Note: the PDK is modified. The flow below ran on ASAP7 with modified .lib files, in which the cells' delays, pin capacitances and power were randomly rescaled. The results are therefore not those of the original ASAP7. The other PDK files (.lef, .gds, wire RC) are unchanged.

[config.mk]
export PLATFORM = asap7
export DESIGN_NAME = pdm_sample_sched
export DESIGN_NICKNAME = d
export VERILOG_FILES = /design/src/rtl/pdm_sample_sched.sv
export SDC_FILE = /design/constraint.sdc
export NUM_CORES = 1
export LEC_CHECK = 0
export ABC_CLOCK_PERIOD_IN_PS = 1200
export BC_NLDM_LIB_FILES = /design/modified/asap7sc7p5t_AO_RVT_FF_nldm_211120.lib /design/modified/asap7sc7p5t_INVBUF_RVT_FF_nldm_220122.lib /design/modified/asap7sc7p5t_OA_RVT_FF_nldm_211120.lib /design/modified/asap7sc7p5t_SIMPLE_RVT_FF_nldm_211120.lib /design/modified/asap7sc7p5t_SEQ_RVT_FF_nldm_220123.lib
export BUFFER_PORTS_ARGS = -buffer_cell BUFx3_ASAP7_75t_R
export CAP_MARGIN = 25
export CORE_MARGIN = 1.5
export CORE_UTILIZATION = 50
export CORNER = BC
export DETAILED_ROUTE_END_ITERATION = 8
export PLACE_DENSITY = 0.75
export SLEW_MARGIN = 25
export SYNTH_ARGS = -nofsm -noshare
export SYNTH_HDL_FRONTEND = slang
export SYNTH_SLANG_ARGS = --single-unit
[constraint.sdc]
# times in ps, capacitances in fF
create_clock -name clk -period 1200 [get_ports clk]
set_input_delay 60 -clock clk [delete_from_list [all_inputs] [get_ports clk]]
set_output_delay 60 -clock clk [all_outputs]
set_load 1 [all_outputs]
[src/rtl/pdm_sample_sched.sv]
// Sample-rate scheduler for the PDM DAC path: tick divider, tone/stream source select, gain ramps.
// Optional: define PDM_SCHED_UNDERRUN_CNT_EN to add the saturating underrun_count output.
module pdm_sample_sched #(
  parameter int INPUT_WIDTH = 8,
  parameter int DIV_RATIO   = 1000,
  parameter int GAIN_STEP   = 16,
  parameter int FIFO_DEPTH  = 4
) (
  input  logic                   clk,
  input  logic                   reset,
  input  logic                   play,
  input  logic                   src_sel,
  input  logic [INPUT_WIDTH-1:0] tone_data,
  output logic                   tone_ce,
  input  logic [INPUT_WIDTH-1:0] s_data,
  input  logic                   s_valid,
  output logic                   s_ready,
  output logic [INPUT_WIDTH-1:0] sample,
  output logic                   sample_strobe,
  output logic [1:0]             state,
  output logic                   underrun
`ifdef PDM_SCHED_UNDERRUN_CNT_EN
  ,
  output logic [7:0]             underrun_count
`endif
);

  localparam int DW = $clog2(DIV_RATIO);
  localparam int AW = $clog2(FIFO_DEPTH);
  localparam int CW = $clog2(FIFO_DEPTH + 1);
  localparam int PW = INPUT_WIDTH + 10;
  localparam logic [INPUT_WIDTH-1:0] MID = INPUT_WIDTH'(1) << (INPUT_WIDTH - 1);
  localparam logic [8:0] UNITY = 9'd256;
  localparam logic [8:0] STEP  = 9'(GAIN_STEP);

  typedef enum logic [1:0] {
    MUTE      = 2'd0,
    RAMP_UP   = 2'd1,
    RUN       = 2'd2,
    RAMP_DOWN = 2'd3
  } state_t;

  state_t                 state_q, state_d;
  logic [8:0]             gain_q, gain_d;
  logic                   src_q, src_d;
  logic [DW-1:0]          div_cnt;
  logic                   tick, active, push, pop, starve;
  logic [INPUT_WIDTH-1:0] mem [FIFO_DEPTH];
  logic [AW-1:0]          wr_ptr, rd_ptr;
  logic [CW-1:0]          count, count_nxt;
  logic [INPUT_WIDTH-1:0] last_q, src_val, sample_d;
  logic signed [PW-1:0]   d_ext, g_ext, prod, scaled;

  assign tick      = (div_cnt == DW'(DIV_RATIO - 1));
  assign active    = (state_q != MUTE);
  assign push      = s_valid && s_ready;
  // pop looks at the pre-push occupancy, so a same-cycle push never feeds it
  assign pop       = tick && src_q && active && (count != '0);
  assign starve    = tick && src_q && active && (count == '0);
  assign count_nxt = count + CW'(push) - CW'(pop);
  assign tone_ce   = reset && tick && !src_q && active;
  assign state     = state_q;

  always_comb begin
    state_d = state_q;
    gain_d  = gain_q;
    src_d   = src_q;
    if (tick) begin
      case (state_q)
        MUTE: begin
          gain_d = '0;
          if (play) begin
            src_d   = src_sel;
            state_d = RAMP_UP;
          end
        end
        RAMP_UP: begin
          if (!play) begin
            state_d = RAMP_DOWN;
          end else begin
            gain_d = (gain_q >= UNITY - STEP) ? UNITY : gain_q + STEP;
            if (gain_d == UNITY) state_d = RUN;
          end
        end
        RUN: begin
          if (!play || (src_sel != src_q)) state_d = RAMP_DOWN;
        end
        RAMP_DOWN: begin
          gain_d = (gain_q <= STEP) ? '0 : gain_q - STEP;
          if (gain_d == '0) begin
            if (play) begin
              src_d   = src_sel;
              state_d = RAMP_UP;
            end else begin
              state_d = MUTE;
            end
          end
        end
        default: state_d = MUTE;
      endcase
    end
  end

  // The sample is scaled by the gain being entered on this tick.
  always_comb begin
    if (!src_q)   src_val = tone_data;
    else if (pop) src_val = mem[rd_ptr];
    else          src_val = last_q;
    d_ext    = $signed(PW'(src_val)) - $signed(PW'(MID));
    g_ext    = $signed(PW'(gain_d));
    prod     = d_ext * g_ext;
    scaled   = prod >>> 8;
    sample_d = INPUT_WIDTH'(scaled + $signed(PW'(MID)));
  end

  always_ff @(posedge clk) begin
    if (!reset) begin
      div_cnt       <= '0;
      state_q       <= MUTE;
      gain_q        <= '0;
      src_q         <= 1'b0;
      wr_ptr        <= '0;
      rd_ptr        <= '0;
      count         <= '0;
      s_ready       <= 1'b0;
      last_q        <= MID;
      sample        <= MID;
      sample_strobe <= 1'b0;
      underrun      <= 1'b0;
    end else begin
      div_cnt <= tick ? '0 : div_cnt + DW'(1);
      state_q <= state_d;
      gain_q  <= gain_d;
      src_q   <= src_d;
      if (push) wr_ptr <= wr_ptr + AW'(1);
      if (pop) begin
        rd_ptr <= rd_ptr + AW'(1);
        last_q <= mem[rd_ptr];
      end
      count         <= count_nxt;
      s_ready       <= (count_nxt != CW'(FIFO_DEPTH));
      sample_strobe <= tick;
      underrun      <= starve;
      if (tick) sample <= sample_d;
    end
  end

  always_ff @(posedge clk) begin
    if (reset && push) mem[wr_ptr] <= s_data;
  end

`ifdef PDM_SCHED_UNDERRUN_CNT_EN
  logic [7:0] ucnt;

  always_ff @(posedge clk) begin
    if (!reset)                              ucnt <= '0;
    else if (tick && state_q == MUTE && play) ucnt <= '0;
    else if (starve && ucnt != 8'hFF)        ucnt <= ucnt + 8'd1;
  end

  assign underrun_count = ucnt;
`endif

endmodule

[asap7_excerpts/config.mk]
# From asap7/config.mk (excerpt)
# The design's config.mk overrides what is set with ?=.
export DONT_USE_CELLS          = *x1p*_ASAP7* *xp*_ASAP7*
export DONT_USE_CELLS          += SDF* ICG*
export IO_PLACER_H             ?= M4
export IO_PLACER_V             ?= M5
export MIN_ROUTING_LAYER       ?= M2
export MIN_CLK_ROUTING_LAYER   ?= M4
export MAX_ROUTING_LAYER       ?= M7
[asap7_excerpts/tech.lef]
# From asap7/lef/asap7_tech_1x_201209.lef (excerpt)
LAYER M1
  TYPE ROUTING ;
  DIRECTION VERTICAL ;
  PITCH 0.036 ;
  WIDTH 0.018 ;
END M1
LAYER M2
  TYPE ROUTING ;
  DIRECTION HORIZONTAL ;
  WIDTH 0.018 ;
  PITCH 0.045 0.036 ;
END M2
LAYER M3
  TYPE ROUTING ;
  DIRECTION VERTICAL ;
  PITCH 0.036 ;
  WIDTH 0.018 ;
END M3
LAYER M4
  TYPE ROUTING ;
  DIRECTION HORIZONTAL ;
  PITCH 0.048 ;
  WIDTH 0.024 ;
END M4
LAYER M5
  TYPE ROUTING ;
  DIRECTION VERTICAL ;
  PITCH 0.048 ;
  WIDTH 0.024 ;
END M5
LAYER M6
  TYPE ROUTING ;
  DIRECTION HORIZONTAL ;
  PITCH 0.064 ;
  WIDTH 0.032 ;
END M6
LAYER M7
  TYPE ROUTING ;
  DIRECTION VERTICAL ;
  PITCH 0.064 ;
  WIDTH 0.032 ;
  TYPE ROUTING ;
  DIRECTION VERTICAL ;
END M7
# From asap7/lef/asap7sc7p5t_28_R_1x_220121a.lef (excerpt)
SITE asap7sc7p5t
  CLASS CORE ;
  SIZE 0.054 BY 0.270 ;
END asap7sc7p5t
[asap7_excerpts/setRC.tcl]
# From asap7/setRC.tcl (excerpt)
# kohm/um and fF/um, for estimates until the routed wires are extracted.
set_layer_rc -layer M2 -resistance 4.62311E-02 -capacitance 1.84542E-01
set_layer_rc -layer M3 -resistance 3.63251E-02 -capacitance 1.53955E-01
set_layer_rc -layer M4 -resistance 2.03083E-02 -capacitance 1.89434E-01
set_layer_rc -layer M5 -resistance 1.93005E-02 -capacitance 1.71593E-01
set_layer_rc -layer M6 -resistance 1.18619E-02 -capacitance 1.76146E-01
set_layer_rc -layer M7 -resistance 1.25311E-02 -capacitance 1.47030E-01
set_wire_rc -signal -resistance 3.23151E-02 -capacitance 1.73323E-01
set_wire_rc -clock -resistance 5.13971E-02 -capacitance 1.44549E-01
[asap7_excerpts/modified/cells.lib]
/* modified .lib: these are not the original PDK's values */
/* An excerpt, not the whole library; the values are the modified ones that the flow read. It holds,
   for a selection of cell families, the type with the most total area after synthesis of the first
   run. Some cells of the worst setup path after layout of the first run are included. Delay tables
   are given for some arcs of that path, cut to the rows and columns near its slews and loads. Where
   several tables fit an arc's edges, the slowest sets its delay; tables that set no delay on this
   path are left out. Further tables are examples, with their first few index points only. All files
   have the units and conditions of the first. Other cells, attributes and tables are omitted. */
/* /design/modified/asap7sc7p5t_AO_RVT_FF_nldm_211120.lib (modified) */
library (asap7sc7p5t_AO_RVT_FF_nldm_211120) {
  delay_model : table_lookup;
  capacitive_load_unit (1,ff);
  leakage_power_unit : "1pW";
  time_unit : "1ps";
  voltage_unit : "1V";
  nom_voltage : 0.77;
  lu_table_template (delay_template_7x7_x1) {
    variable_1 : input_net_transition;
    variable_2 : total_output_net_capacitance;
  }
  cell (AO21x1_ASAP7_75t_R) {
    area : 0.08748;
    leakage_power () {
      value : 79.5546;
    }
    pin (Y) {
      direction : output;
      function : "(A1 * A2) + (B)";
      timing () {
        related_pin : "A1";
        timing_sense : positive_unate;
        timing_type : combinational;
        cell_rise (delay_template_7x7_x1) {
          index_1 ("5, 10");
          index_2 ("0.72, 1.44, 2.88");
          values ( \
            "14.7666, 17.4907, 22.37", \
            "15.818, 18.5466, 23.4194" \
          );
        }
      }
    }
    pin (A1) {
      direction : input;
      capacitance : 0.508407;
    }
    pin (A2) {
      direction : input;
      capacitance : 0.520022;
    }
    pin (B) {
      direction : input;
      capacitance : 0.52026;
    }
  }
}
/* /design/modified/asap7sc7p5t_INVBUF_RVT_FF_nldm_220122.lib (modified) */
library (asap7sc7p5t_INVBUF_RVT_FF_nldm_211120) {
  lu_table_template (delay_template_7x7_x1) {
    variable_1 : input_net_transition;
    variable_2 : total_output_net_capacitance;
  }
  cell (BUFx2_ASAP7_75t_R) {
    area : 0.0729;
    leakage_power () {
      value : 119.161;
    }
    pin (Y) {
      direction : output;
      function : "A";
      timing () {
        related_pin : "A";
        timing_sense : positive_unate;
        timing_type : combinational;
        cell_rise (delay_template_7x7_x1) {
          index_1 ("5, 10, 20");
          index_2 ("1.44, 2.88, 5.76");
          values ( \
            "20.4045, 24.0818, 30.6026", \
            "22.8563, 26.5242, 33.0489", \
            "27.2012, 30.8463, 37.3545" \
          );
        }
      }
    }
    pin (A) {
      direction : input;
      capacitance : 0.461634;
    }
  }
  cell (INVx1_ASAP7_75t_R) {
    area : 0.04374;
    leakage_power () {
      value : 34.247;
    }
    pin (Y) {
      direction : output;
      function : "!A";
      timing () {
        related_pin : "A";
        timing_sense : negative_unate;
        timing_type : combinational;
        cell_rise (delay_template_7x7_x1) {
          index_1 ("20, 40, 80, 160");
          index_2 ("0.72, 1.44, 2.88");
          values ( \
            "12.5952, 16.7542, 23.3077", \
            "16.7948, 22.31, 31.089", \
            "22.5735, 30.1458, 41.8484", \
            "30.9907, 41.0427, 56.6351" \
          );
        }
      }
    }
    pin (A) {
      direction : input;
      capacitance : 0.608507;
    }
  }
}
/* /design/modified/asap7sc7p5t_OA_RVT_FF_nldm_211120.lib (modified) */
library (asap7sc7p5t_OA_RVT_FF_nldm_211120) {
  lu_table_template (delay_template_7x7_x1) {
    variable_1 : input_net_transition;
    variable_2 : total_output_net_capacitance;
  }
  cell (OA211x2_ASAP7_75t_R) {
    area : 0.11664;
    pin (Y) {
      direction : output;
      function : "(A1 * B * C) + (A2 * B * C)";
      timing () {
        related_pin : "B";
        timing_sense : positive_unate;
        timing_type : combinational;
        when : "(A1 * A2 * C)";
        cell_fall (delay_template_7x7_x1) {
          index_1 ("10, 20");
          index_2 ("1.44, 2.88, 5.76");
          values ( \
            "37.4732, 41.4415, 47.7669", \
            "41.7894, 45.7634, 52.0913" \
          );
        }
      }
    }
    pin (A1) {
      direction : input;
      capacitance : 0.470814;
    }
    pin (A2) {
      direction : input;
      capacitance : 0.496265;
    }
    pin (B) {
      direction : input;
      capacitance : 0.380205;
    }
    pin (C) {
      direction : input;
      capacitance : 0.389117;
    }
  }
  cell (OA21x2_ASAP7_75t_R) {
    area : 0.10206;
    leakage_power () {
      value : 104.186;
    }
    pin (Y) {
      direction : output;
      function : "(A1 * B) + (A2 * B)";
    }
    pin (A1) {
      direction : input;
      capacitance : 0.537971;
    }
    pin (A2) {
      direction : input;
      capacitance : 0.564186;
    }
    pin (B) {
      direction : input;
      capacitance : 0.553599;
    }
  }
}
/* /design/modified/asap7sc7p5t_SIMPLE_RVT_FF_nldm_211120.lib (modified) */
library (asap7sc7p5t_SIMPLE_RVT_FF_nldm_250407) {
  lu_table_template (delay_template_7x7) {
    variable_1 : input_net_transition;
    variable_2 : total_output_net_capacitance;
  }
  power_lut_template (power_template_7x7) {
    variable_1 : input_transition_time;
    variable_2 : total_output_net_capacitance;
  }
  cell (AND2x2_ASAP7_75t_R) {
    area : 0.08748;
    cell_leakage_power : 97.7868;
    leakage_power () {
      value : 97.7868;
    }
    pin (Y) {
      direction : output;
      function : "(A * B)";
      timing () {
        related_pin : "A";
        timing_sense : positive_unate;
        timing_type : combinational;
        cell_rise (delay_template_7x7) {
          index_1 ("5, 10");
          index_2 ("1.44, 2.88, 5.76");
          values ( \
            "15.0996, 17.6851, 22.1451", \
            "16.1074, 18.6905, 23.1446" \
          );
        }
      }
      internal_power () {
        related_pin : "B";
        rise_power (power_template_7x7) {
          index_1 ("5, 10, 20");
          index_2 ("1.44, 2.88, 5.76");
          values ( \
            "0.352259, 0.364022, 0.375345", \
            "0.346933, 0.357215, 0.369683", \
            "0.340229, 0.346589, 0.359944" \
          );
        }
      }
    }
    pin (A) {
      direction : input;
      capacitance : 0.463732;
    }
    pin (B) {
      direction : input;
      capacitance : 0.473149;
    }
  }
  cell (FAx1_ASAP7_75t_R) {
    area : 0.20412;
    cell_leakage_power : 161.427;
    leakage_power () {
      value : 161.427;
    }
    pin (CON) {
      direction : output;
      function : "(!A * !B) + (!A * !CI) + (!B * !CI)";
      timing () {
        related_pin : "B";
        timing_sense : negative_unate;
        timing_type : combinational;
        when : "(A * !CI)";
        cell_fall (delay_template_7x7) {
          index_1 ("10, 20, 40");
          index_2 ("1.44, 2.88, 5.76");
          values ( \
            "27.7661, 37.6428, 57.0287", \
            "32.6477, 42.6127, 62.0834", \
            "41.0848, 52.521, 72.2829" \
          );
        }
      }
      internal_power () {
        related_pin : "CI";
        rise_power (power_template_7x7) {
          index_1 ("5, 10");
          index_2 ("0.72, 1.44, 2.88");
          values ( \
            "0.55252, 0.556325, 0.559128", \
            "0.544389, 0.550356, 0.55551" \
          );
        }
      }
    }
    pin (SN) {
      direction : output;
      function : "(A * B * !CI) + (A * !B * CI) + (!A * B * CI) + (!A * !B * !CI)";
    }
    pin (A) {
      direction : input;
      capacitance : 1.96155;
    }
    pin (B) {
      direction : input;
      capacitance : 2.1523;
    }
    pin (CI) {
      direction : input;
      capacitance : 1.58524;
    }
  }
  cell (NAND2x1_ASAP7_75t_R) {
    area : 0.08748;
    cell_leakage_power : 104.423;
    leakage_power () {
      value : 104.423;
    }
    pin (Y) {
      direction : output;
      function : "(!A) + (!B)";
      timing () {
        related_pin : "A";
        timing_sense : negative_unate;
        timing_type : combinational;
        cell_fall (delay_template_7x7) {
          index_1 ("40, 80, 160");
          index_2 ("1.44, 2.88, 5.76");
          values ( \
            "16.1756, 21.9849, 31.8186", \
            "18.8381, 26.5336, 38.6598", \
            "20.2941, 30.8063, 47.0335" \
          );
        }
      }
    }
    pin (A) {
      direction : input;
      capacitance : 0.809235;
    }
    pin (B) {
      direction : input;
      capacitance : 0.810412;
    }
  }
  cell (NOR2x1_ASAP7_75t_R) {
    area : 0.08748;
    cell_leakage_power : 61.011;
    leakage_power () {
      value : 61.011;
    }
    pin (Y) {
      direction : output;
      function : "(!A * !B)";
      timing () {
        related_pin : "A";
        timing_sense : negative_unate;
        timing_type : combinational;
        cell_rise (delay_template_7x7) {
          index_1 ("5, 10, 20");
          index_2 ("0.72, 1.44");
          values ( \
            "7.48223, 9.5654", \
            "8.8262, 10.9759", \
            "10.5577, 13.1207" \
          );
        }
      }
    }
    pin (A) {
      direction : input;
      capacitance : 0.893341;
    }
    pin (B) {
      direction : input;
      capacitance : 0.905436;
    }
  }
  cell (OR3x1_ASAP7_75t_R) {
    area : 0.08748;
    cell_leakage_power : 64.798;
    leakage_power () {
      value : 64.798;
    }
    pin (Y) {
      direction : output;
      function : "(A) + (B) + (C)";
      timing () {
        related_pin : "A";
        timing_sense : positive_unate;
        timing_type : combinational;
        cell_fall (delay_template_7x7) {
          index_1 ("20, 40, 80, 160");
          index_2 ("0.72, 1.44, 2.88");
          values ( \
            "30.9106, 34.4844, 40.4481", \
            "37.1465, 40.8415, 46.9588", \
            "46.4183, 50.188, 56.3489", \
            "60.4862, 64.5442, 70.9656" \
          );
        }
      }
    }
    pin (A) {
      direction : input;
      capacitance : 0.490271;
    }
    pin (B) {
      direction : input;
      capacitance : 0.45989;
    }
    pin (C) {
      direction : input;
      capacitance : 0.484701;
    }
  }
  cell (XNOR2x2_ASAP7_75t_R) {
    area : 0.16038;
    cell_leakage_power : 131.21;
    leakage_power () {
      value : 131.21;
    }
    pin (Y) {
      direction : output;
      function : "(A * B) + (!A * !B)";
      timing () {
        related_pin : "A";
        timing_sense : non_unate;
        timing_type : combinational;
        cell_rise (delay_template_7x7) {
          index_1 ("5, 10, 20");
          index_2 ("1.44, 2.88, 5.76");
          values ( \
            "32.3471, 35.8842, 42.2347", \
            "34.1495, 37.6951, 44.0391", \
            "37.3041, 40.8452, 47.2056" \
          );
        }
      }
    }
    pin (A) {
      direction : input;
      capacitance : 1.22293;
    }
    pin (B) {
      direction : input;
      capacitance : 1.1462;
    }
  }
}
/* /design/modified/asap7sc7p5t_SEQ_RVT_FF_nldm_220123.lib (modified) */
library (asap7sc7p5t_SEQ_RVT_FF_nldm_220123) {
  lu_table_template (delay_template_7x7) {
    variable_1 : input_net_transition;
    variable_2 : total_output_net_capacitance;
  }
  power_lut_template (passive_power_template_7x1) {
    variable_1 : input_transition_time;
  }
  cell (DFFHQNx1_ASAP7_75t_R) {
    area : 0.2916;
    leakage_power () {
      value : 141.656;
    }
    pin (QN) {
      direction : output;
      function : "IQN";
      timing () {
        related_pin : "CLK";
        timing_sense : non_unate;
        timing_type : rising_edge;
        cell_fall (delay_template_7x7) {
          index_1 ("20, 40, 80");
          index_2 ("2.88, 5.76, 11.52");
          values ( \
            "43.9727, 52.4801, 66.6816", \
            "47.7358, 56.243, 70.4345", \
            "52.6997, 61.2145, 75.3904" \
          );
        }
      }
    }
    pin (CLK) {
      direction : input;
      capacitance : 0.568991;
      internal_power () {
        when : "(!D * !QN)";
        fall_power (passive_power_template_7x1) {
          index_1 ("5, 10");
          values ( \
            "0.729938, 0.724046" \
          );
        }
      }
    }
    pin (D) {
      direction : input;
      capacitance : 0.677272;
    }
    ff (IQN,IQNN) {
      clocked_on : "CLK";
      next_state : "!D";
    }
  }
}
(results with the modified .lib)
The excerpt's cells in the synthesized netlist of the first run
Instances and area: DFFHQNx1 (number 82, area of all instances 23.911 um2); FAx1 (number 41, area of all instances 8.369 um2); AND2x2 (number 87, area of all instances 7.611 um2); NAND2x1 (number 85, area of all instances 7.436 um2); XNOR2x2 (number 38, area of all instances 6.094 um2); OA21x2 (number 54, area of all instances 5.511 um2); INVx1 (number 103, area of all instances 4.505 um2); AO21x1 (number 43, area of all instances 3.762 um2); BUFx2 (number 45, area of all instances 3.280 um2); NOR2x1 (number 34, area of all instances 2.974 um2); OR3x1 (number 33, area of all instances 2.887 um2); OA211x2 (number 20, area of all instances 2.333 um2); types not in the excerpt (28) (number 168, area of all instances 19.873 um2); total (number 833, area of all instances 98.546 um2).

Slew, load and delay along the final worst setup path of the first run
Extracted parasitics: loads include the wires, and delays are computed at the effective capacitance, not at the whole load.

Path kind: register to register. Launch clock arrival: 79.5 ps.

Arc by arc: DFFHQNx1 (arc CLK->QN, transitions rise->fall, wire delay to the input 0.0 ps, input slew 35.2 ps, fanout 4, output load 3.43 fF, cell delay 48.4 ps); OR3x2 (arc B->Y, transitions fall->fall, wire delay to the input 0.1 ps, input slew 26.9 ps, fanout 6, output load 4.22 fF, cell delay 47.1 ps); OR3x1 (arc C->Y, transitions fall->fall, wire delay to the input 0.4 ps, input slew 25.3 ps, fanout 12, output load 9.44 fF, cell delay 62.6 ps); OR3x1 (arc C->Y, transitions fall->fall, wire delay to the input 3.0 ps, input slew 76.6 ps, fanout 2, output load 1.05 fF, cell delay 41.7 ps); OR5x1 (arc D->Y, transitions fall->fall, wire delay to the input 0.1 ps, input slew 16.1 ps, fanout 2, output load 1.60 fF, cell delay 51.4 ps); NAND3x1 (arc B->Y, transitions fall->rise, wire delay to the input 0.1 ps, input slew 23.3 ps, fanout 14, output load 10.21 fF, cell delay 57.4 ps); NAND2x1 (arc A->Y, transitions rise->fall, wire delay to the input 2.6 ps, input slew 103.5 ps, fanout 1, output load 2.22 fF, cell delay 23.8 ps); FAx1 (arc B->CON, transitions fall->rise, wire delay to the input 0.2 ps, input slew 35.1 ps, fanout 1, output load 2.02 fF, cell delay 51.4 ps); FAx1 (arc CON->SN, transitions rise->fall, wire delay to the input 0.0 ps, input slew 71.6 ps, fanout 1, output load 1.69 fF, cell delay 38.2 ps); FAx1 (arc CI->CON, transitions fall->rise, wire delay to the input 0.2 ps, input slew 64.7 ps, fanout 1, output load 0.70 fF, cell delay 45.2 ps); FAx1 (arc CON->SN, transitions rise->fall, wire delay to the input 0.0 ps, input slew 62.6 ps, fanout 1, output load 0.67 fF, cell delay 25.7 ps); INVx1 (arc A->Y, transitions fall->rise, wire delay to the input 0.0 ps, input slew 49.6 ps, fanout 1, output load 1.66 fF, cell delay 25.6 ps); FAx1 (arc CI->SN, transitions rise->fall, wire delay to the input 0.1 ps, input slew 31.4 ps, fanout 1, output load 0.70 fF, cell delay 55.4 ps); INVx1 (arc A->Y, transitions fall->rise, wire delay to the input 0.1 ps, input slew 37.7 ps, fanout 1, output load 2.19 fF, cell delay 26.0 ps); FAx1 (arc B->CON, transitions rise->fall, wire delay to the input 0.1 ps, input slew 32.6 ps, fanout 3, output load 2.37 fF, cell delay 45.0 ps); FAx1 (arc CON->SN, transitions fall->rise, wire delay to the input 0.0 ps, input slew 58.5 ps, fanout 1, output load 1.70 fF, cell delay 42.6 ps); FAx1 (arc CI->SN, transitions rise->fall, wire delay to the input 0.2 ps, input slew 72.2 ps, fanout 4, output load 2.50 fF, cell delay 112.7 ps); INVx1 (arc A->Y, transitions fall->rise, wire delay to the input 0.3 ps, input slew 92.8 ps, fanout 1, output load 2.18 fF, cell delay 38.1 ps); FAx1 (arc B->SN, transitions rise->fall, wire delay to the input 0.1 ps, input slew 47.8 ps, fanout 1, output load 1.44 fF, cell delay 78.8 ps); OR3x1 (arc A->Y, transitions fall->fall, wire delay to the input 0.4 ps, input slew 55.3 ps, fanout 1, output load 0.49 fF, cell delay 39.5 ps); OA211x2 (arc B->Y, transitions fall->fall, wire delay to the input 0.0 ps, input slew 12.2 ps, fanout 1, output load 0.71 fF, cell delay 36.4 ps).

Arrival time: 1080.5 ps. Data required time: 1277.5 ps. Setup slack: 197.0 ps.

(results with the modified .lib)
==> flow_metrics.tcl, run 1 <==
set metrics [dict create \
    status "finished clean" \
    syn_nets 895 \
    critPathLaunchType "flip-flop" \
    grt_max_degree 33 \
    initialDrtViolationCount 132 \
    hold_buffers 0 \
    power_density_mw_per_mm2 2360 \
    diodes 0 \
    fp.dieArea_sq_um 290 \
    syn_inst 833 \
    critPathSlowestCell "FAx1" \
    grt_pass1_vias 6016 \
    ys_seq_area_share_pct 24.3 \
    core_sq_um 193 \
    cpPeakStageDelay_ps 113 \
    drc_errors 0 \
    p_sw_share_pct 30.6 \
    cp.arrival_ps 1081 \
    cap_violations 0 \
    clkSinkCount 82 \
    tightest_slew_ps 156 \
    crit_fanout 14 \
    post_cts_resize_count 0 \
    fill_cells 1028 \
    cts_buffer_depth 2 \
    portBuffers 34 \
    endpoint_kind "flip-flop" \
    die_w_microns 17.0 \
    relSlewSlack_pct 51.2 \
    grt_use_total_pct 7.17 \
    seq_power_share_pct 53.0 \
    clock_latency_ps 81 \
    path_cells "OR3x2, OR3x1, OR3x1, OR5x1, NAND3x1, NAND2x1, FAx1, FAx1, INVx1, FAx1, INVx1, FAx1, FAx1, INVx1, FAx1, OR3x1, OA211x2" \
    p_comb_share_pct 20.2 \
    final-setup-viol-count 0 \
    syn2layout_area_growth_pct 4.29 \
    slew_viol_final 0 \
    cts_post_setup_buffers_inserted 0 \
    row_count 51 \
    post-route-period-util_pct 83.6 \
    totalPowerFinal_uw 243 \
    power.clock.fraction_pct 26.8 \
    p_leak_uw 0.0750 \
    fp.dieH_microns 17.0 \
    synth_top_area_share_pct 24.3 \
    fin_worst_skew_ps 5.71 \
    gp_congestion 0.548 \
    dpl_cell_area_sq_um 101 \
    fin_nets 891 \
    synth_area_leaders "DFFHQNx1 (24%), FAx1 (8.5%), AND2x2 (7.7%)" \
    first_pass_iters 4 \
    path_clk_slew_ps 37 \
    drtAntennaViolNets 0 \
    detail_route.vias_per_cell 6.99 \
    route.m3.wl_microns 859 \
    initial_core_util_pct 51.2 \
    crit_type "reg -> reg" \
    hold_viol_final 0 \
    tritoncts "done" \
    vias 6542 \
    drive_above_1_share_pct 36.3 \
    wl_m2_microns 657 \
    numCtsBuffers 9 \
    post-route-min-period_ps 1003 \
    min_path_type "in -> reg" \
    rsz0062_at_grt "no" \
    synth_cell_types 40 \
    vdd_drop_max_mv 0.953 \
    critPathRequiredTime_ps 1277 \
    synth_warnings 1 \
    reg2reg_slack_ps 197 \
    io_pins 35 \
    switching_power_uw 74.2 \
    post_drt_wl_per_cell_microns 1.78 \
    netlist_area_sq_um 98.5 \
    wl_m4_microns 123 \
    design_area_sq_um 103 \
    avgSynthCellArea_sq_um 0.118 \
    p_int_uw 168 \
    dp_hpwl_microns 1330 \
    timing.critical_path.mode_cell "FAx1" \
    drt-total-wl_microns 1670 \
    overflow 0 \
    synth_top_area_cell "DFFHQNx1" \
    max_freq_mhz 997 \
    cts-root-buf "BUFx4" \
    synth-seq-cells 82 \
    tns_ps 0 \
    grt_pass1_wl_microns 2770 \
    htree_num_levels 3 \
]
## cell families (layout without fill, tap and decap cells)
logic type / after synthesis / after routing / synth area share [%]
and+or+nand+nor: 330 / 330 / 30.2
xor gates and xnor gates: 56 / 56 / 9.17
adders and majority gates: 50 / 50 / 9.69
DFF: 82 / 82 / 24.3
buffers and inverters: 152 / 153 / 8.31
AOI/OAI and AO/OA: 163 / 163 / 18.4
## worst max-delay path: cells and delay by family, from the launching register on
kind | cells | cell delay, ps
buf+inv | 3 | 90
compound gates | 1 | 36
simple gates | 7 | 323
fa+ha+maj | 6 | 495
flops | 1 | 48
## metrics by stage
| step | instances | setup WS (ps) | hold slack (ps) | utilization, % |
|---|---|---|---|---|
| detailed placement | 920 | 194 | 47.1 | 52.3 |
| CTS | 936 | 195 | 4.35 | 53.4 |
| global placement | 920 | 217 | 45.6 | 52.3 |
| global route | 936 | 154 | 2.16 | 53.4 |
| finish | 936 | 197 | 6.87 | 53.4 |
| floorplan | 833 | 241 | 44.5 | - |
## layout make-up
| cell class | count | area (sq um) | share of cell area (%) |
|---|---|---|---|
| clock buffers | 9 | 0.919 | 0.894 |
| repair buffers | 34 | 2.97 | 2.89 |
| clock inverters | 7 | 1.05 | 1.02 |
| flip-flops and latches | 82 | 23.9 | 23.3 |
| inverters | 103 | 4.51 | 4.38 |
| multi-input cells | 599 | 66.4 | 64.6 |
| well taps | 102 | 2.97 | 2.89 |
## worst paths after layout
check | start | to | depth (start not counted)
setup reg to reg | div_cnt[0] | sample[0] | 17
hold / removal | s_data[0] | mem[0][0] | 2
hold reg to reg | rd_ptr[1] | flip-flop | 2
setup / recovery | div_cnt[0] | sample[0] | 17
## Yosys cell counts (all sizes together)
| master | n |
|---|---|
| AND2 | 87 |
| AND3 | 37 |
| AND4 | 11 |
| AND5 | 4 |
| AO21 | 44 |
| AO22 | 3 |
| AO221 | 5 |
| AO31 | 2 |
| AO32 | 7 |
| AOI21 | 6 |
| AOI211 | 4 |
| AOI22 | 1 |
| BUF | 49 |
| DFFHQN | 82 |
| FA | 41 |
| INV | 103 |
| MAJ | 9 |
| NAND2 | 85 |
| NAND3 | 1 |
| NOR2 | 34 |
| NOR3 | 4 |
| OA21 | 54 |
| OA211 | 20 |
| OA22 | 1 |
| OA221 | 1 |
| OA31 | 3 |
| OAI21 | 11 |
| OAI22 | 1 |
| OR2 | 22 |
| OR3 | 34 |
| OR4 | 8 |
| OR5 | 3 |
| XNOR2 | 41 |
| XOR2 | 15 |
## routing by layer
| metal | GRT usage, % | part of all wire, % | vias up |
|---|---|---|---|
| M1 | - | - | 2625 |
| M2 | 16.8 | 39 | 3606 |
| M3 | 14.8 | 51 | 281 |
| M4 | 1.97 | 7.4 | 30 |
| M5 | 1.25 | 1.7 | 0 |
| M6 | 0 | 0 | 0 |
| M7 | 0 | 0 | - |
## power groups by stage
| stage | clock network [uW] | logic, uW | registers (uW) |
|---|---|---|---|
| 2_1_floorplan | 0 | 43.9 | 132 |
| 3_3_place_gp | 0 | 48.6 | 133 |
| 3_5_place_dp | 0 | 49.0 | 133 |
| 4_1_cts | 66.1 | 49.1 | 129 |
| 5_1_grt | 68.6 | 51.6 | 129 |
| 6_report | 65.1 | 49.0 | 129 |
## sequential cells by signal, summed over array words and instances (netlist names), 2 cells and up, named ones only
name,flops
count,3
div_cnt,10
gain_q,9
last_q,8
mem,32
rd_ptr,2
sample,8
state,2
wr_ptr,2
## cell usage in the layout, fill, tap and decap left out, drive strengths merged, types with 4 or more instances in the layout
master  count
INV       109
AND2       87
NAND2      85
DFFHQN     82
OA21       54
AO21       44
BUF        43
FA         41
XNOR2      41
AND3       37
NOR2       34
OR3        34
OR2        22
OA211      20
XOR2       15
AND4       11
OAI21      11
MAJ         9
OR4         8
AO32        7
AOI21       6
AO221       5
NOR3        4
AND5        4
AOI211      4
No activity file was read; power rests on OpenSTA's default activity.
==> run 2: changes to the inputs <==
Settings changed: ABC_AREA from default to 1, ABC_CLOCK_PERIOD_IN_PS 1200 to 1050.
Clock period 1200 ps to 1050 ps, I/O delays scaled along.
(results with the modified .lib)
==> flow_metrics.tcl, run 2 <==
set metrics [dict create \
    grt_use_total_pct 6.92 \
    avgSynthCellArea_sq_um 0.115 \
    post_drt_wl_per_cell_microns 1.62 \
    synthTopCellsByCount "NOR2x1 (161), INVx1 (134), DFFHQNx1 (82)" \
    post_cts_resize_count 0 \
    tritoncts "done" \
    htree_num_levels 3 \
    tightest_slew_ps 136 \
    fp.dieArea_sq_um 298 \
    slew_viol_final 0 \
    cap_violations 0 \
    hold_ws_ps 9.68 \
    first_pass_iters 4 \
    p_leak_uw 0.0771 \
    drive_above_1_share_pct 24.4 \
    synth.most_common_cell "NOR2x1" \
    async_reset_ff_share_pct 0 \
    rsz0062_at_grt "no" \
    grt_pass1_wl_microns 2790 \
    syn_nets 948 \
    cts-root-buf "BUFx4" \
    synth-seq-cells 82 \
    fp.dieH_microns 17.3 \
    synth_top_area_cell "DFFHQNx1" \
    final-setup-viol-count 0 \
    row_count 52 \
    fin_worst_skew_ps 5.36 \
    synth-main-ff-cell "DFFHQNx1" \
    clkSinkCount 82 \
    initialDrtViolationCount 139 \
    fin_nets 968 \
    syn2layout_area_growth_pct 5.69 \
    path_clk_slew_ps 36 \
    cts_buffer_depth 2 \
    core_sq_um 199 \
    detail_route.vias_per_cell 6.36 \
    min_path_type "in -> reg" \
    synth_area_leaders "DFFHQNx1 (24%), NOR2x1 (14%), FAx1 (8.2%)" \
    cp.arrival_ps 1052 \
    die_w_microns 17.3 \
    switching_power_uw 86.8 \
    synth_cell_types 41 \
    largest_reg_flops 32 \
    p_sw_share_pct 32.3 \
    crit_type "reg -> reg" \
    crit_fanout 9 \
    p_int_uw 182 \
    post-route-min-period_ps 982 \
    power_density_mw_per_mm2 2500 \
    relSlewSlack_pct 57.6 \
    diodes 0 \
    tns_ps 0 \
    status "finished clean" \
    io_pins 35 \
    ys_seq_area_share_pct 23.5 \
    seq_power_share_pct 54.3 \
    vias 6458 \
    vdd_drop_max_mv 0.866 \
    top_regs "mem x32, div_cnt x10, gain_q x9" \
    timing.critical_path.mode_cell "INVx1" \
    post-route-period-util_pct 93.5 \
    gp_congestion 0.540 \
    syn_inst 886 \
    fill_cells 1029 \
    regMostFlops "mem" \
    netlist_area_sq_um 102 \
    cp_num_buf_inv 6 \
    synth_warnings 1 \
    final_cell_mix "NOR2x1 (161), INVx1 (134), DFFHQNx1 (82)" \
    crit_family "adder cells" \
    final_common_cell "NOR2x1" \
    drc_errors 0 \
    drtAntennaViolNets 0 \
    p_comb_share_pct 18.1 \
    overflow 0 \
    crit_cells 25 \
    hold_viol_final 0 \
    hold_depth 3 \
    critPathRequiredTime_ps 1120 \
    portBuffers 34 \
    initial_core_util_pct 51.0 \
    clock_latency_ps 83 \
    drt-total-wl_microns 1640 \
    critPathSlowestCell "FAx1" \
    cpPeakStageDelay_ps 106 \
    synth_top_area_share_pct 23.5 \
    dp_hpwl_microns 1340 \
    numCtsBuffers 9 \
    power.clock.fraction_pct 27.6 \
    grt_max_degree 22 \
    endpoint_kind "flip-flop" \
    worstRegToRegCells 25 \
    grt_pass1_vias 6156 \
    critPathLaunchType "flip-flop" \
    max_freq_mhz 1020 \
]
-- run 2: changes by cell type in the layout (fill, tap and decap cells not counted), moves of 25 or more --
cell / change
AOI21x1: +31
AO21x1: +27
OR3x1: -32
NOR2x1: +127
XNOR2x2: -36
OA21x2: -37
NAND2x1: -25
INVx1: +31
-- run 2: path summary, 6_finish.rpt --
kind                    from         to  slack, ps
hold / removal       s_valid  wr_ptr[1]         10
setup / recovery  div_cnt[2]  sample[2]         68
hold reg to reg    rd_ptr[1]  flip-flop         38
setup reg to reg  div_cnt[2]  sample[2]         68
-- run 2: tightest hold or removal path: stages --
cell	delay (ps)
BUFx3	16
AND3x1	14
OA21x2	22
-- run 2: logic make-up (layout without fill, tap and decap cells) --
kind of cell,Yosys count,count (layout),share of synthesized area [%]
simple gates,374,374,35.0
flops,82,82,23.5
fa+ha+maj,41,41,8.23
xor+xnor,36,36,5.71
buf+inv,182,207,9.72
compound gates,171,171,17.8
-- run 2: layout make-up --
| class | count | area, sq um | area share (%) |
|---|---|---|---|
| Clock buffer | 9 | 0.919 | 0.855 |
| Clock inverter | 7 | 1.24 | 1.15 |
| Inverter | 146 | 6.66 | 6.20 |
| Multi-Input combinational cell | 622 | 67.9 | 63.2 |
| Sequential cell | 82 | 23.9 | 22.2 |
| Tap cell | 104 | 3.03 | 2.82 |
| Timing Repair Buffer | 45 | 3.82 | 3.55 |
-- run 2: repair_timing --
item	CTS	global route
endpoints found under the hold margin	32	0
hold buffers	8	0
endpoints found under the setup margin	0	1
setup buffers	0	1
-- run 2: stage by stage --
| step | instances | total power (uW) | cell area [sq um] | utilization, % | setup WS [ps] |
|---|---|---|---|---|---|
| 5_1_grt | 1015 | 276 | 107 | 53.9 | 5.06 |
| 2_1_floorplan | 886 | 192 | 102 | - | 128 |
| 6_report | 1015 | 268 | 107 | 53.9 | 67.9 |
| 4_1_cts | 1014 | 270 | 107 | 53.9 | 62.5 |
| 3_5_place_dp | 990 | 198 | 105 | 52.5 | 72.2 |
| 3_3_place_gp | 990 | 198 | 105 | 52.5 | 86.5 |
-- run 2: metal layers --
| layer | routed length, microns | global-route usage [%] | up-vias |
|---|---|---|---|
| M7 | 0 | 0 | - |
| M2 | 673 | 16.0 | 3525 |
| M1 | - | - | 2705 |
| M6 | 0 | 0 | 0 |
| M4 | 101 | 1.76 | 26 |
| M5 | 31 | 1.50 | 0 |
| M3 | 835 | 14.3 | 202 |
-- run 2: power groups by stage --
stage | clock network, uW | logic [uW] | registers, uW
floorplan | 0 | 43.1 | 149
global placement | 0 | 47.6 | 150
detailed placement | 0 | 47.9 | 150
CTS | 75.1 | 48.6 | 146
global route | 78.4 | 51.4 | 147
finish | 74.1 | 48.6 | 146
==> run 3: changes to the inputs <==
Settings changed: ABC_CLOCK_PERIOD_IN_PS 1050 to 1215, CTS_CLUSTER_DIAMETER from default to 30, REMOVE_ABC_BUFFERS from default to 1.
Clock period 1050 ps to 1215 ps, I/O delays scaled along.
(results with the modified .lib)
==> flow_metrics.tcl, run 3 (synthesis gave the netlist of run 2 again) <==
set metrics [dict create \
    critPathLaunchType "flip-flop" \
    grt_pass1_wl_microns 2760 \
    tightest_slew_ps 143 \
    crit_family "adder cells" \
    wl_m2_microns 646 \
    cpPeakStageDelay_ps 114 \
    cp_num_buf_inv 6 \
    grt_use_total_pct 6.83 \
    p_leak_uw 0.0767 \
    fin_nets 965 \
    rsz0062_at_grt "no" \
    path_clk_slew_ps 36 \
    post-route-min-period_ps 1010 \
    numCtsBuffers 9 \
    crit_cells 23 \
    max_freq_mhz 990 \
    timing.critical_path.mode_cell "INVx1" \
    critPathRequiredTime_ps 1284 \
    hold_viol_final 0 \
    portBuffers 34 \
    p_comb_share_pct 18.0 \
    slew_viol_final 0 \
    cp.arrival_ps 1079 \
    grt_pass1_vias 6124 \
    post-route-period-util_pct 83.2 \
    cts-root-buf "BUFx4" \
    drc_errors 0 \
    drt-total-wl_microns 1630 \
    crit_type "reg -> reg" \
    diodes 0 \
    wl_m4_microns 114 \
    tritoncts "done" \
    dpl_cell_area_sq_um 104 \
    vias 6495 \
    endpoint_kind "flip-flop" \
    drive_above_1_share_pct 24.1 \
    r2r-end "sample[2]" \
    die_w_microns 17.3 \
    regMostFlops "mem" \
    cap_violations 0 \
    pre_cts_slack_ps 209 \
    overflow 0 \
    cp-endpoint "sample[2]" \
    design_area_sq_um 108 \
    tns_ps 0 \
    switching_power_uw 75.7 \
    critPathSlowestCell "FAx1" \
    io_pins 35 \
    core_sq_um 199 \
    row_count 52 \
    syn2layout_area_growth_pct 5.72 \
    top_regs "mem x32, div_cnt x10, gain_q x9" \
    gp_congestion 0.547 \
    post_cts_resize_count 0 \
    cts_buffer_depth 2 \
    vdd_drop_max_mv 0.877 \
    final_cell_mix "NOR2x1 (161), INVx1 (134), DFFHQNx1 (82)" \
    htree_num_levels 3 \
    detail_route.vias_per_cell 6.42 \
    post_drt_wl_per_cell_microns 1.61 \
    largest_reg_flops 32 \
    fill_cells 1073 \
    crit_fanout 22 \
    initialDrtViolationCount 114 \
    relSlewSlack_pct 55.3 \
    p_sw_share_pct 32.5 \
    seq_power_share_pct 53.9 \
    power.clock.fraction_pct 28.1 \
    clock_latency_ps 85 \
    fp.dieH_microns 17.3 \
    status "finished clean" \
    route.m3.wl_microns 840 \
    min_path_type "in -> reg" \
    initial_core_util_pct 51.0 \
    dp_hpwl_microns 1340 \
    p_int_uw 157 \
    final-setup-viol-count 0 \
    first_pass_iters 4 \
    worstRegToRegCells 23 \
    power_density_mw_per_mm2 2170 \
    final_common_cell "NOR2x1" \
    clkSinkCount 82 \
    fp.dieArea_sq_um 298 \
    path_cells "INVx1, NAND2x1, AOI22x1, AND2x2, AO21x1, AO21x1, INVx1, NAND2x1, FAx1, FAx1, INVx1, FAx1, INVx1, FAx1, FAx1, XOR2x2, AND2x2, AND3x1, INVx1, OAI21x1, OR2x2, AOI22x1, INVx1" \
    drtAntennaViolNets 0 \
    fin_worst_skew_ps 8.54 \
    fin_ws_ps 205 \
    grt_max_degree 23 \
    reg2reg_slack_ps 205 \
]
-- run 3: changes by cell type in the layout (fill, tap and decap cells not counted) --
cell,previous run,this run
BUFx3,37,34
CKINVDCx10,1,0
CKINVDCx5p33,1,2
CKINVDCx8,0,1
INVx11,0,1
INVx3,3,2
INVx6,1,0
-- run 3: routing by layer --
metal	global-route usage [%]	up-vias	share of wire [%]
M7	0	-	0
M6	0	0	0
M5	1.20	0	1.5
M4	1.79	23	7.0
M3	14.4	236	52
M2	15.6	3537	40
M1	-	2699	-
-- run 3: timing repair --
item / CTS / global route
setup buffers: 0 / 0
hold buffers: 5 / 3
endpoints found under the hold margin: 13 / 6
-- run 3: worst min-delay path by stage --
stage              start         end  slack [ps]  cells after the start
2_1_floorplan  sample[3]   sample[3]          36                      1
3_3_place_gp   sample[3]   sample[3]          37                      1
3_5_place_dp   sample[3]   sample[3]          38                      1
4_1_cts        s_data[4]   mem[0][4]         0.4                      2
5_1_grt        s_data[6]   mem[2][6]          14                      3
6_report           reset  div_cnt[2]          18                      2
-- run 3: power groups by stage --
stage,Sequential [uW],Clock (uW),Combinational (uW)
final,126,65.6,41.9
after floorplan,129,0,35.8
after global placement,130,0,41.1
after CTS,126,66.6,41.9
after detailed placement,130,0,41.5
after global routing,126,69.3,44.4
-- run 3: final cells by class --
class                      count  area [sq um]  share of cell area [%]
multi-input combinational    622          67.9                    63.2
sequential                    82          23.9                    22.2
inverter                     146          6.66                    6.20
clock inverter                 7          1.53                    1.42
timing repair buffer          42          3.56                    3.31
tap                          104          3.03                    2.82
clock buffer                   9         0.919                   0.854
-- run 3: stage by stage --
step / utilization, % / power [uW] / hold WS, ps / std cells
after floorplan: - / 165 / 36.2 / 850
after global placement: 52.4 / 171 / 37.3 / 988
after detailed placement: 52.4 / 171 / 37.6 / 988
after CTS: 53.8 / 234 / 0.419 / 1009
after global routing: 53.9 / 240 / 14.2 / 1012
final: 53.9 / 233 / 18.4 / 1012
